### config.mk
export PLATFORM = ihp-sg13g2
export DESIGN_NAME = pmodi2s_tx_fifo
export DESIGN_NICKNAME = d
export VERILOG_FILES = /design/src/rtl/pmodi2s_tx_fifo.sv
export SDC_FILE = /design/constraint.sdc
export NUM_CORES = 1
export LEC_CHECK = 0
export ABC_AREA = 1
export BUFFER_PORTS_ARGS = -buffer_cell sg13g2_buf_2
export CAP_MARGIN = 20
export CORE_MARGIN = 20
export CORE_UTILIZATION = 40
export DETAILED_ROUTE_END_ITERATION = 8
export GPL_TIMING_DRIVEN = 0
export MAX_ROUTING_LAYER = Metal4
export PLACE_DENSITY_LB_ADDON = 0.08
export REMOVE_ABC_BUFFERS = 1
export SLEW_MARGIN = 30
export SYNTH_ARGS = -nofsm -noshare
export SYNTH_HDL_FRONTEND = slang
export SYNTH_SLANG_ARGS = --single-unit
### constraint.sdc
create_clock -name clk_i -period 4.5 [get_ports clk_i]
set_input_delay 0.9 -clock clk_i [delete_from_list [all_inputs] [get_ports clk_i]]
set_output_delay 0.9 -clock clk_i [all_outputs]
set_load 0.03 [all_outputs]
### src/rtl/pmodi2s_tx_fifo.sv
// I2S / left-justified master transmitter for the Pmod I2S DAC: generates mclk/sck/lrck
// and serialises stereo frames popped from an internal FIFO once per lrck frame.
module pmodi2s_tx_fifo #(
    parameter int DATA_W     = 24,
    parameter int SLOT_W     = 32,
    parameter int MCLK_DIV   = 4,
    parameter int SCK_RATIO  = 4,
    parameter int FIFO_DEPTH = 8,
    parameter int LJ_MODE    = 0,
    parameter int HOLD_LAST  = 0
) (
    input  logic                            clk_i,
    input  logic                            rst_ni,
    input  logic                            en_i,
    input  logic                            in_valid_i,
    output logic                            in_ready_o,
    input  logic [DATA_W-1:0]               in_left_i,
    input  logic [DATA_W-1:0]               in_right_i,
    output logic                            data_rd_o,
    output logic [$clog2(FIFO_DEPTH+1)-1:0] fifo_level_o,
    output logic                            underrun_o,
    output logic [15:0]                     underrun_cnt_o,
    input  logic                            clr_underrun_i,
    output logic                            mclk_o,
    output logic                            sck_o,
    output logic                            lrck_o,
    output logic                            sdin_o
);
    localparam int D  = MCLK_DIV * SCK_RATIO;
    localparam int F  = 2 * SLOT_W * D;
    localparam int CW = $clog2(F);
    localparam int PW = $clog2(FIFO_DEPTH);
    localparam int LW = $clog2(FIFO_DEPTH + 1);
    localparam int FW = 2 * DATA_W;

    typedef enum logic {IDLE, RUN} state_t;

    state_t          state_q, state_d;
    logic [CW-1:0]   cnt_q, cnt_d;
    logic [FW-1:0]   frame_q, frame_d;
    logic [FW-1:0]   mem [FIFO_DEPTH];
    logic [FW-1:0]   head;
    logic [PW-1:0]   wr_ptr_q, wr_ptr_d, rd_ptr_q, rd_ptr_d;
    logic [LW-1:0]   level_q, level_d;
    logic            in_ready_q, in_ready_d;
    logic            data_rd_q;
    logic            underrun_q, underrun_d;
    logic [15:0]     ucnt_q, ucnt_d;
    logic            mclk_q, mclk_d, sck_q, sck_d, lrck_q, lrck_d, sdin_q, sdin_d;
    logic            load, push, pop, underrun_ev;
    int              c, b;

    // Bit idx of the left-justified stream (0..2*SLOT_W-1) for the given frame {left, right}.
    function automatic logic lj_bit(input logic [FW-1:0] fr, input int idx);
        logic [DATA_W-1:0] smp;
        logic [DATA_W-1:0] mask;
        int                s;
        smp = (idx >= SLOT_W) ? fr[DATA_W-1:0] : fr[FW-1:DATA_W];
        s   = idx % SLOT_W;
        if (s < DATA_W) begin
            mask = DATA_W'(1) << (DATA_W - 1 - s);
            return |(smp & mask);
        end
        return 1'b0;
    endfunction

    assign head = mem[rd_ptr_q];
    assign push = in_valid_i && in_ready_q;

    always_comb begin
        state_d = state_q;
        cnt_d   = cnt_q;
        frame_d = frame_q;
        load    = 1'b0;
        case (state_q)
            IDLE: begin
                cnt_d   = '0;
                frame_d = '0;
                if (en_i) state_d = RUN;
            end
            default: begin
                if (!en_i) begin
                    state_d = IDLE;
                    cnt_d   = '0;
                    frame_d = '0;
                end else if (cnt_q == CW'(F - 1)) begin
                    cnt_d = '0;
                    load  = 1'b1;
                end else begin
                    cnt_d = cnt_q + CW'(1);
                end
            end
        endcase

        pop         = load && (level_q != '0);
        underrun_ev = load && (level_q == '0);
        if (pop)
            frame_d = head;
        else if (underrun_ev)
            frame_d = (HOLD_LAST != 0) ? frame_q : '0;

        wr_ptr_d = push ? wr_ptr_q + PW'(1) : wr_ptr_q;
        rd_ptr_d = pop  ? rd_ptr_q + PW'(1) : rd_ptr_q;
        level_d  = level_q;
        if (push && !pop)
            level_d = level_q + LW'(1);
        else if (!push && pop)
            level_d = level_q - LW'(1);
        in_ready_d = (level_d < LW'(FIFO_DEPTH));

        // Clear has priority over an underrun arriving in the same cycle.
        underrun_d = underrun_q;
        ucnt_d     = ucnt_q;
        if (clr_underrun_i) begin
            underrun_d = 1'b0;
            ucnt_d     = '0;
        end else if (underrun_ev) begin
            underrun_d = 1'b1;
            if (ucnt_q != 16'hFFFF) ucnt_d = ucnt_q + 16'd1;
        end

        // Pins are registered from the next count so they line up with cnt_q.
        c      = int'(cnt_d);
        b      = c / D;
        mclk_d = 1'b0;
        sck_d  = 1'b0;
        lrck_d = 1'b0;
        sdin_d = 1'b0;
        if (state_d == RUN) begin
            mclk_d = (c % MCLK_DIV) >= (MCLK_DIV / 2);
            sck_d  = (c % D) >= (D / 2);
            lrck_d = (b >= SLOT_W);
            sdin_d = sdin_q;
            if ((c % D) == 0) begin
                if (LJ_MODE != 0)
                    sdin_d = lj_bit(frame_d, b);
                else if (b == 0)
                    sdin_d = lj_bit(frame_q, 2 * SLOT_W - 1);
                else
                    sdin_d = lj_bit(frame_d, b - 1);
            end
        end
    end

    always_ff @(posedge clk_i) begin
        if (push) mem[wr_ptr_q] <= {in_left_i, in_right_i};
    end

    always_ff @(posedge clk_i or negedge rst_ni) begin
        if (!rst_ni) begin
            state_q    <= IDLE;
            cnt_q      <= '0;
            frame_q    <= '0;
            wr_ptr_q   <= '0;
            rd_ptr_q   <= '0;
            level_q    <= '0;
            in_ready_q <= 1'b0;
            data_rd_q  <= 1'b0;
            underrun_q <= 1'b0;
            ucnt_q     <= '0;
            mclk_q     <= 1'b0;
            sck_q      <= 1'b0;
            lrck_q     <= 1'b0;
            sdin_q     <= 1'b0;
        end else begin
            state_q    <= state_d;
            cnt_q      <= cnt_d;
            frame_q    <= frame_d;
            wr_ptr_q   <= wr_ptr_d;
            rd_ptr_q   <= rd_ptr_d;
            level_q    <= level_d;
            in_ready_q <= in_ready_d;
            data_rd_q  <= pop;
            underrun_q <= underrun_d;
            ucnt_q     <= ucnt_d;
            mclk_q     <= mclk_d;
            sck_q      <= sck_d;
            lrck_q     <= lrck_d;
            sdin_q     <= sdin_d;
        end
    end

    assign in_ready_o     = in_ready_q;
    assign data_rd_o      = data_rd_q;
    assign fifo_level_o   = level_q;
    assign underrun_o     = underrun_q;
    assign underrun_cnt_o = ucnt_q;
    assign mclk_o         = mclk_q;
    assign sck_o          = sck_q;
    assign lrck_o         = lrck_q;
    assign sdin_o         = sdin_q;
endmodule

==> metrics.md, run 1 <==
| Metric | Value |
|---|---|
| Commonest non-fill, non-tap cells in the layout | `nand2_1 (561), dfrbpq_1 (473), o21ai_1 (448)` |
| Nets | `3,039` |
| Pre-CTS setup slack | `0.568 ns` |
| R2R depth | `20` |
| Initial antenna violation count | `0` |
| CP startpoint | `rd_ptr_q[1]` |
| Die W | `356 um` |
| Hold Crit Class | `reg2reg` |
| Total die area | `0.127 mm2` |
| Boundary pin count | `80` |
| WP buf/inv | `9` |
| Overflow after GRT | `0` |
| Status | `complete, but fails checks` |
| Commonest non-fill, non-tap cell in the layout | `nand2_1` |
| Area after DPL | `0.0435 mm2` |
| Critical Path End Type | `flop` |
| Core ar. | `0.0977 mm2` |
| Post-synthesis sequential area ratio | `0.580` |
| Worst reg-to-reg setup slack | `0.66 ns` |
| Initial DRC Count | `777` |
| Worst setup endpoint | `sdin_o` |
| TritonCTS clock tree | `built` |
| Post-layout total power | `13.6 mW` |
| Multi-input gate area | `0.0142 mm2` |
| Final min period | `3.84 ns` |
| Finished Cell Area | `0.0472 mm2` |
| CTS sink count | `473` |
| Terminus of the critical flop-to-flop path | `sdin_o` |
| Startpoint types | `flop` |
| # resized after CTS | `0` |
| Worst slew pin tran | `0.524 ns` |
| Final cell count without fillers | `2,990` |
| Tap Count | `0` |
| Clock Skews | `0.0130 ns` |
| TritonCTS Buffers | `77` |
| Fillers | `5,702` |
| Reg2Reg Launch Point | `rd_ptr_q[1]` |
| Share of layout cells above drive strength 1 | `0.0749` |
| VDD IR-drop max | `0.0267 V` |
| Pin count of the biggest net entering global routing | `17` |
| Clock-pin slew on the worst setup and hold paths | `0.02 ns` |
| Failing checks | `fanout limit` |
| WS Path Type | `reg2reg` |
| Post-synthesis cell type count | `37` |
| Slack of the critical path | `0.661 ns` |
| Chip height | `356 um` |
| Hold path depth | `2` |
| RePlAce Congestion | `0.593` |
| Max cap viols | `0` |
| Worst skew pair latency | `0.34 ns` |
| WL final | `90,300 um` |
| Vias in the first global route | `18,700` |
| FF+latch area | `0.0232 mm2` |
| Required @ worst endpoint | `4.70 ns` |
| CTS Hold Bufs | `0` |
| Mapped Cells | `2,374` |
| H-tree levels | `4` |
| Area growth, synth to finish | `18.3%` |
| Setup repair bufs after CTS | `0` |
| Remaining DRCs | `0` |
| Worst path depth | `20` |
| Critical path peak fanout | `8` |
| Worst hold slack | `0.284 ns` |
| Root buffer cell | `buf_16` |
| Port bufs | `79` |
| Post-Syn Area per Cell | `16.8 um2` |
| Final hold viol count | `0` |
| Max-fanout violation count | `1` |
| Placed wire-length estimate | `67,200 um` |
| DR vias/cell | `5.91` |
| Row count | `82` |
| Cell chain of the critical path | `buf_1, inv_1, buf_1, buf_1, buf_1, nor2_1, buf_1, buf_1, buf_1, buf_1, a22oi_1, a22oi_1, nand2_2, o21ai_1, nand2_1, a21oi_2, a21oi_1, nand2_1, nor2b_1, a21oi_2` |
| WP data arrival | `4.04 ns` |
| Final setup fails | `0` |
| Cell family with most CP delay | `buffers and inverters` |
| Static Leakage | `3400 nW` |
| #FFs+latches synth | `473` |
| First-pass GRT wire length | `135,000 um` |
| Initial Utilization | `0.408` |
| Main synth FF type | `dfrbpq_1` |
| Total GRT Usage | `0.127` |
| RSZ-0062 raised after global routing | `no` |
| Final worst-path cycle share | `0.853` |
| Ant diodes | `0` |
| Fmax | `0.260 GHz` |
| Max clock buf depth | `3` |
| Pwr dens | `288 mW/mm2` |
| CP peak stage delay | `0.34 ns` |
| Final ANT Viol Nets | `0` |
| Synth Cell Area | `0.0399 mm2` |
| Pins Over Slew Limit | `0` |
| Fin Setup TNS | `0 ns` |
| Dpl cells | `2,907` |
| Slew headroom | `0.791` |
| First-pass detailed-route iteration total | `4` |
| Vias | `17,700` |
| Crit-path slowest cell | `nor2_1` |
| Syn. warnings | `1` |
| Layout Utilization | `0.483` |
| Most common cell on crit path | `buf_1` |
| Wirelength per Cell | `30.2 um` |
-- cells by family after synthesis --
family / after synthesis / share of synthesized area
and+or+nand+nor: 873 / 0.174
AOI/OAI and AO/OA: 662 / 0.163
DFF: 473 / 0.580
buffers and inverters: 323 / 0.0636
muxes: 34 / 0.0155
xor gates and xnor gates: 8 / 0.00291
other: 1 / 0.000182
-- where the power goes --
group	total [mW]	switching, mW	internal (mW)
clock	3.97	1.32	2.65
combinational	1.58	0.885	0.697
sequential	8.06	0.431	7.63
-- worst reg2reg max path, stage delays in order, from the launching register on --
cell      delay, ns
dfrbpq_1       0.18
buf_1          0.27
inv_1          0.25
buf_1          0.25
buf_1          0.24
buf_1          0.22
nor2_1         0.34
buf_1          0.26
buf_1          0.21
buf_1          0.25
buf_1          0.26
a22oi_1        0.15
a22oi_1        0.18
nand2_2        0.08
o21ai_1        0.08
nand2_1        0.16
a21oi_2        0.09
a21oi_1        0.09
nand2_1        0.05
nor2b_1        0.05
a21oi_2        0.06
-- Yosys cell counts (3+ instances only) --
| master | n | share of area |
|---|---|---|
| a221oi_1 | 61 | 0.022 |
| buf_8 | 9 | 0.0053 |
| buf_2 | 29 | 0.0066 |
| buf_16 | 5 | 0.0057 |
| buf_1 | 129 | 0.023 |
| xnor2_1 | 7 | 0.0025 |
| nor3_2 | 3 | 0.0012 |
| mux2_1 | 34 | 0.015 |
| a21oi_1 | 77 | 0.017 |
| nor4_1 | 4 | 0.0011 |
| nand2_2 | 33 | 0.0090 |
| buf_4 | 6 | 0.0022 |
| nor2_2 | 13 | 0.0035 |
| dfrbpq_1 | 473 | 0.58 |
| a22oi_1 | 56 | 0.015 |
| nor2b_2 | 6 | 0.0019 |
| nor2b_1 | 30 | 0.0068 |
| nor2_1 | 56 | 0.010 |
| nand4_1 | 7 | 0.0019 |
| o21ai_1 | 448 | 0.10 |
| nand2b_1 | 71 | 0.016 |
| a21o_1 | 18 | 0.0057 |
| inv_1 | 141 | 0.019 |
| nor3_1 | 20 | 0.0045 |
| nand2_1 | 561 | 0.10 |
| nand3_1 | 63 | 0.014 |
-- layer usage --
layer   up-vias  track usage  wire (um)
Metal1     9190            -          -
Metal2     8206        0.205      44000
Metal3      271        0.165      44000
Metal4        0      0.00269       2360
Metal5        -            -          0
-- area by class of cell --
cell class              count  share of cell area
clock buffers              82              0.0788
tie cells                 384              0.0590
repair buffers            328              0.0534
flip-flops and latches    473               0.491
clock inverters             1            0.000115
multi-input cells        1577               0.301
inverters                 145              0.0172
-- worst min path at each step --
stage	start	endpoint
after floorplan	mem[0][10]	mem[0][10]
after global placement	mem[4][37]	mem[4][37]
after detailed placement	mem[4][33]	mem[4][33]
after CTS	mem[0][12]	mem[0][12]
after global routing	mem[4][33]	mem[4][33]
final	mem[0][12]	mem[0][12]
-- state kept, by name (all words and copies together) (netlist names) --
signal,cells
mem,384
frame_q,48
underrun_cnt_o,16
cnt_q,10
fifo_level_o,4
rd_ptr_q,3
wr_ptr_q,3
data_rd_o,1
in_ready_o,1
sdin_o,1
state_q,1
underrun_o,1
Power figures use the tool's default switching activity.
==> inputs of run 2 (changes only) <==
--- a/config.mk
+++ b/config.mk
@@ -5,9 +5,9 @@
 export SDC_FILE = /design/constraint.sdc
 export NUM_CORES = 1
 export LEC_CHECK = 0
-export ABC_AREA = 1
 export BUFFER_PORTS_ARGS = -buffer_cell sg13g2_buf_2
 export CAP_MARGIN = 20
+export CORE_ASPECT_RATIO = 2
 export CORE_MARGIN = 20
 export CORE_UTILIZATION = 40
 export DETAILED_ROUTE_END_ITERATION = 8
@@ -19,3 +19,4 @@
 export SYNTH_ARGS = -nofsm -noshare
 export SYNTH_HDL_FRONTEND = slang
 export SYNTH_SLANG_ARGS = --single-unit
+export TNS_END_PERCENT = 10
==> run 2 against run 1 <==
Against the previous run: sequential share of layout area up 0.40 points; non-clock buffer count shrank 89; the flow still finishes with violations (fanout limit); critical path type unchanged; total power up 10%; sequential cell count unchanged.
==> metrics.md, run 2 <==
| Metric | Value |
|---|---|
| Main synth FF type | `dfrbpq_1 (unchanged)` |
| Cell with the most instances after synthesis | `dfrbpq_1 (was nand2_1)` |
| Core ar. | `0.100 mm2 (was 0.0977 mm2)` |
| Hold Crit Class | `reg2reg (unchanged)` |
| Die W | `265 um (was 356 um)` |
| Yosys top cell area share | `0.574 (was 0.580)` |
| Pwr dens | `321 mW/mm2 (was 288 mW/mm2)` |
| Slew headroom | `0.647 (was 0.791)` |
| Synth Cell Area | `0.0404 mm2 (was 0.0399 mm2)` |
| RePlAce Congestion | `0.577 (was 0.593)` |
| Share of layout cells above drive strength 1 | `0.0815 (was 0.0749)` |
| Tap Count | `0 (unchanged)` |
| Clock-pin slew on the worst setup and hold paths | `0.03 ns (was 0.02 ns)` |
| Finished Cell Area | `0.0468 mm2 (was 0.0472 mm2)` |
| Final hold viol count | `0 (unchanged)` |
| Metal4 Resource Use GR | `0.00351 (was 0.00269)` |
| CP startpoint | `cnt_q[1] (was rd_ptr_q[1])` |
| Failing checks | `fanout limit (unchanged)` |
| FF+latch area | `0.0232 mm2 (unchanged)` |
| Max clock buf depth | `3 (unchanged)` |
| Pins Over Slew Limit | `0 (unchanged)` |
| Startpoint types | `flop (unchanged)` |
| Reg2Reg Launch Point | `cnt_q[1] (was rd_ptr_q[1])` |
| H-tree levels | `4 (unchanged)` |
| Area growth, synth to finish | `16.1% (was 18.3%)` |
| Required @ worst endpoint | `4.71 ns (was 4.70 ns)` |
| First-pass detailed-route iteration total | `4 (unchanged)` |
| Post-synthesis cell type count | `41 (was 37)` |
| Final ANT Viol Nets | `0 (unchanged)` |
| Post-Syn Area per Cell | `25.3 um2 (was 16.8 um2)` |
| Placed wire-length estimate | `58,800 um (was 67,200 um)` |
| TritonCTS clock tree | `built (unchanged)` |
| Layout Utilization | `0.469 (was 0.483)` |
| Fin Setup TNS | `0 ns (unchanged)` |
| TritonCTS Buffers | `77 (unchanged)` |
| Switching share of power | `0.183 (was 0.194)` |
| Final min period | `3.22 ns (was 3.84 ns)` |
| Clock share of power | `0.265 (was 0.292)` |
| CP peak stage delay | `0.34 ns (about the same)` |
| Pin count of the biggest net entering global routing | `17 (unchanged)` |
| Synth cell count leaders | `dfrbpq_1 (473), mux2_1 (432), buf_1 (118) (was nand2_1 (561), dfrbpq_1 (473), o21ai_1 (448))` |
| Final cell count without fillers | `2,110 (was 2,990)` |
| Max-fanout violation count | `1 (unchanged)` |
| CTS Hold Bufs | `0 (unchanged)` |
| Syn. warnings | `1 (unchanged)` |
| # resized after CTS | `0 (unchanged)` |
| Fmax | `0.311 GHz (was 0.260 GHz)` |
| Setup repair bufs after CTS | `0 (unchanged)` |
| GR Util Metal3 | `0.124 (was 0.165)` |
| Static Leakage | `3630 nW (was 3400 nW)` |
| Initial Utilization | `0.404 (was 0.408)` |
| Internal | `12.3 mW (was 11.0 mW)` |
| Min-Delay Endpoint | `frame_q[26] (was mem[0][12])` |
| Post-synthesis sequential area ratio | `0.574 (was 0.580)` |
| Hold path depth | `2 (unchanged)` |
| Area after DPL | `0.0431 mm2 (was 0.0435 mm2)` |
| R2R depth | `15 (was 20)` |
| Commonest non-fill, non-tap cells in the layout | `dfrbpq_1 (473), mux2_1 (432), tiehi (384) (was nand2_1 (561), dfrbpq_1 (473), o21ai_1 (448))` |
| Hold path startpoint | `frame_q[26] (was mem[0][12])` |
| Mapped Cells | `1,592 (was 2,374)` |
| Wirelength per Cell | `38.1 um (was 30.2 um)` |
| Overflow after GRT | `0 (unchanged)` |
| VDD IR-drop max | `0.00353 V (was 0.0267 V)` |
| Vias in the first global route | `14,700 (was 18,700)` |
| Boundary pin count | `80 (unchanged)` |
| Final worst-path cycle share | `0.715 (was 0.853)` |
| Row count | `118 (was 82)` |
| CTS sink count | `473 (unchanged)` |
| RSZ-0062 raised after global routing | `no (unchanged)` |
| Commonest non-fill, non-tap cell in the layout | `dfrbpq_1 (was nand2_1)` |
| WP data arrival | `3.43 ns (was 4.04 ns)` |
| Cell family with most CP delay | `buffers and inverters (unchanged)` |
| Critical Path End Type | `flop (unchanged)` |
| Critical path peak fanout | `8 (unchanged)` |
| Dpl cells | `2,027 (was 2,907)` |
| Crit-path slowest cell | `nand4_1 (was nor2_1)` |
| Initial DRC Count | `560 (was 777)` |
| Chip height | `489 um (was 356 um)` |
| Total GRT Usage | `0.114 (was 0.127)` |
| First-pass GRT wire length | `118,000 um (was 135,000 um)` |
| Status | `complete, but fails checks (unchanged)` |
| Cell chain of the critical path | `nand4_1, buf_1, nor4_2, buf_1, buf_1, nand2_1, inv_4, buf_1, buf_1, a22oi_1, a21o_1, o21ai_1, nand3_1, a221oi_1, or3_1 (was buf_1, inv_1, buf_1, buf_1, buf_1, nor2_1, buf_1, buf_1, buf_1, buf_1, a22oi_1, a22oi_1, nand2_2, o21ai_1, nand2_1, a21oi_2, a21oi_1, nand2_1, nor2b_1, a21oi_2)` |
| Worst skew pair latency | `0.33 ns (was 0.34 ns)` |
| Vias | `13,300 (was 17,700)` |
| P_sw | `2.76 mW (was 2.64 mW)` |
| Most flop-heavy register | `mem (unchanged)` |
| Initial antenna violation count | `0 (unchanged)` |
| Final setup fails | `0 (unchanged)` |
| Top post-synthesis cells by area | `dfrbpq_1 (57%), mux2_1 (19%), mux4_1 (9.1%) (was dfrbpq_1 (58%), nand2_1 (10%), o21ai_1 (10%))` |
| Port bufs | `79 (unchanged)` |
| Nets | `2,159 (was 3,039)` |
| Ant diodes | `0 (unchanged)` |
| Fillers | `5,584 (was 5,702)` |
| Clock Skews | `0.00733 ns (was 0.0130 ns)` |
| WL final | `80,400 um (was 90,300 um)` |
| Most common cell on crit path | `buf_1 (unchanged)` |
| Metal2 Usage GRT | `0.212 (was 0.205)` |
| Terminus of the critical flop-to-flop path | `sdin_o (unchanged)` |
| Multi-input gate area | `0.0151 mm2 (was 0.0142 mm2)` |
| WP buf/inv | `6 (was 9)` |
| Root buffer cell | `buf_16 (unchanged)` |
| Max FFs per register | `384 (unchanged)` |
| Area leader, netlist | `dfrbpq_1 (unchanged)` |
| Max cap viols | `0 (unchanged)` |
| Worst reg-to-reg setup slack | `1.28 ns (was 0.66 ns)` |
| Combinational share of power | `0.158 (was 0.116)` |
| Gr busiest metal | `Metal2 (unchanged)` |
| #FFs+latches synth | `473 (unchanged)` |
| WS Path Type | `reg2reg (unchanged)` |
| Remaining DRCs | `0 (unchanged)` |
| Total die area | `0.129 mm2 (was 0.127 mm2)` |
| Post-layout total power | `15.0 mW (was 13.6 mW)` |
| Register share of total power | `0.577 (was 0.592)` |
| Worst slew pin tran | `0.884 ns (was 0.524 ns)` |
| DR vias/cell | `6.30 (was 5.91)` |
==> run 2: cell count changes in the layout (fill, tap and decap cells not counted), sizes merged, moves of 42 or more <==
| cell | previous run | this run |
|---|---|---|
| a22oi | 56 | 14 |
| nand2b | 72 | 7 |
| mux4 | 0 | 96 |
| nand2 | 594 | 48 |
| o21ai | 448 | 31 |
| a221oi | 61 | 5 |
| mux2 | 34 | 433 |
| buf | 410 | 321 |
| inv | 146 | 35 |
==> run 2: routing by layer <==
metal   part of all wire  routed length [um]  up-vias
Metal1                 -                   -     6851
Metal2              0.56               44800     6251
Metal3              0.42               33800      182
Metal4             0.023                1880        0
Metal5                 0                   0        -
==> run 2: cell type report <==
cell class                 instances  share of cell area
clock buffer                      82              0.0794
tie                              384              0.0595
clock inverter                     1            0.000116
inverter                          34             0.00407
multi-input combinational        897               0.322
timing repair buffer             239              0.0401
sequential                       473               0.495
==> run 2: tightest hold or removal path, stage by stage, from the launching register on <==
cell      delay, ns
dfrbpq_1       0.16
nand3_1        0.05
nand2_1        0.04
==> run 2: through the flow <==
step | setup WS [ns] | hold slack (ns)
after floorplan | -0.129 | 0.267
after global placement | -4.48 | 0.276
after detailed placement | 1.03 | 0.282
after CTS | 1.33 | 0.289
after global routing | 1.07 | 0.305
final | 1.28 | 0.290
==> run 2: cell families after synthesis <==
kind of cell	synth area share
AOI/OAI and AO/OA	0.0234
and+or+nand+nor	0.0531
buffers and inverters	0.0515
DFF	0.574
xor gates and xnor gates	0.0122
other	0.000180
muxes	0.285
==> run 2: power by group through the flow <==
stage          combinational (mW)  clock (mW)  sequential (mW)
3_3_place_gp                 2.97           0             8.66
6_report                     2.38        3.97             8.67
2_1_floorplan                2.07           0             8.50
5_1_grt                      2.61        4.17             8.80
3_5_place_dp                 2.40           0             8.73
4_1_cts                      2.43        4.02             8.68
==> run 2: how the worst max path moves through the flow <==
stage	endpoint	slack, ns	cells after the start
2_1_floorplan	mem[0][0]	-0.13	3
3_5_place_dp	mem[0][30]	1.03	7
6_report	sdin_o	1.28	15
5_1_grt	sdin_o	1.07	15
4_1_cts	sdin_o	1.33	15
3_3_place_gp	mem[0][44]	-4.48	4
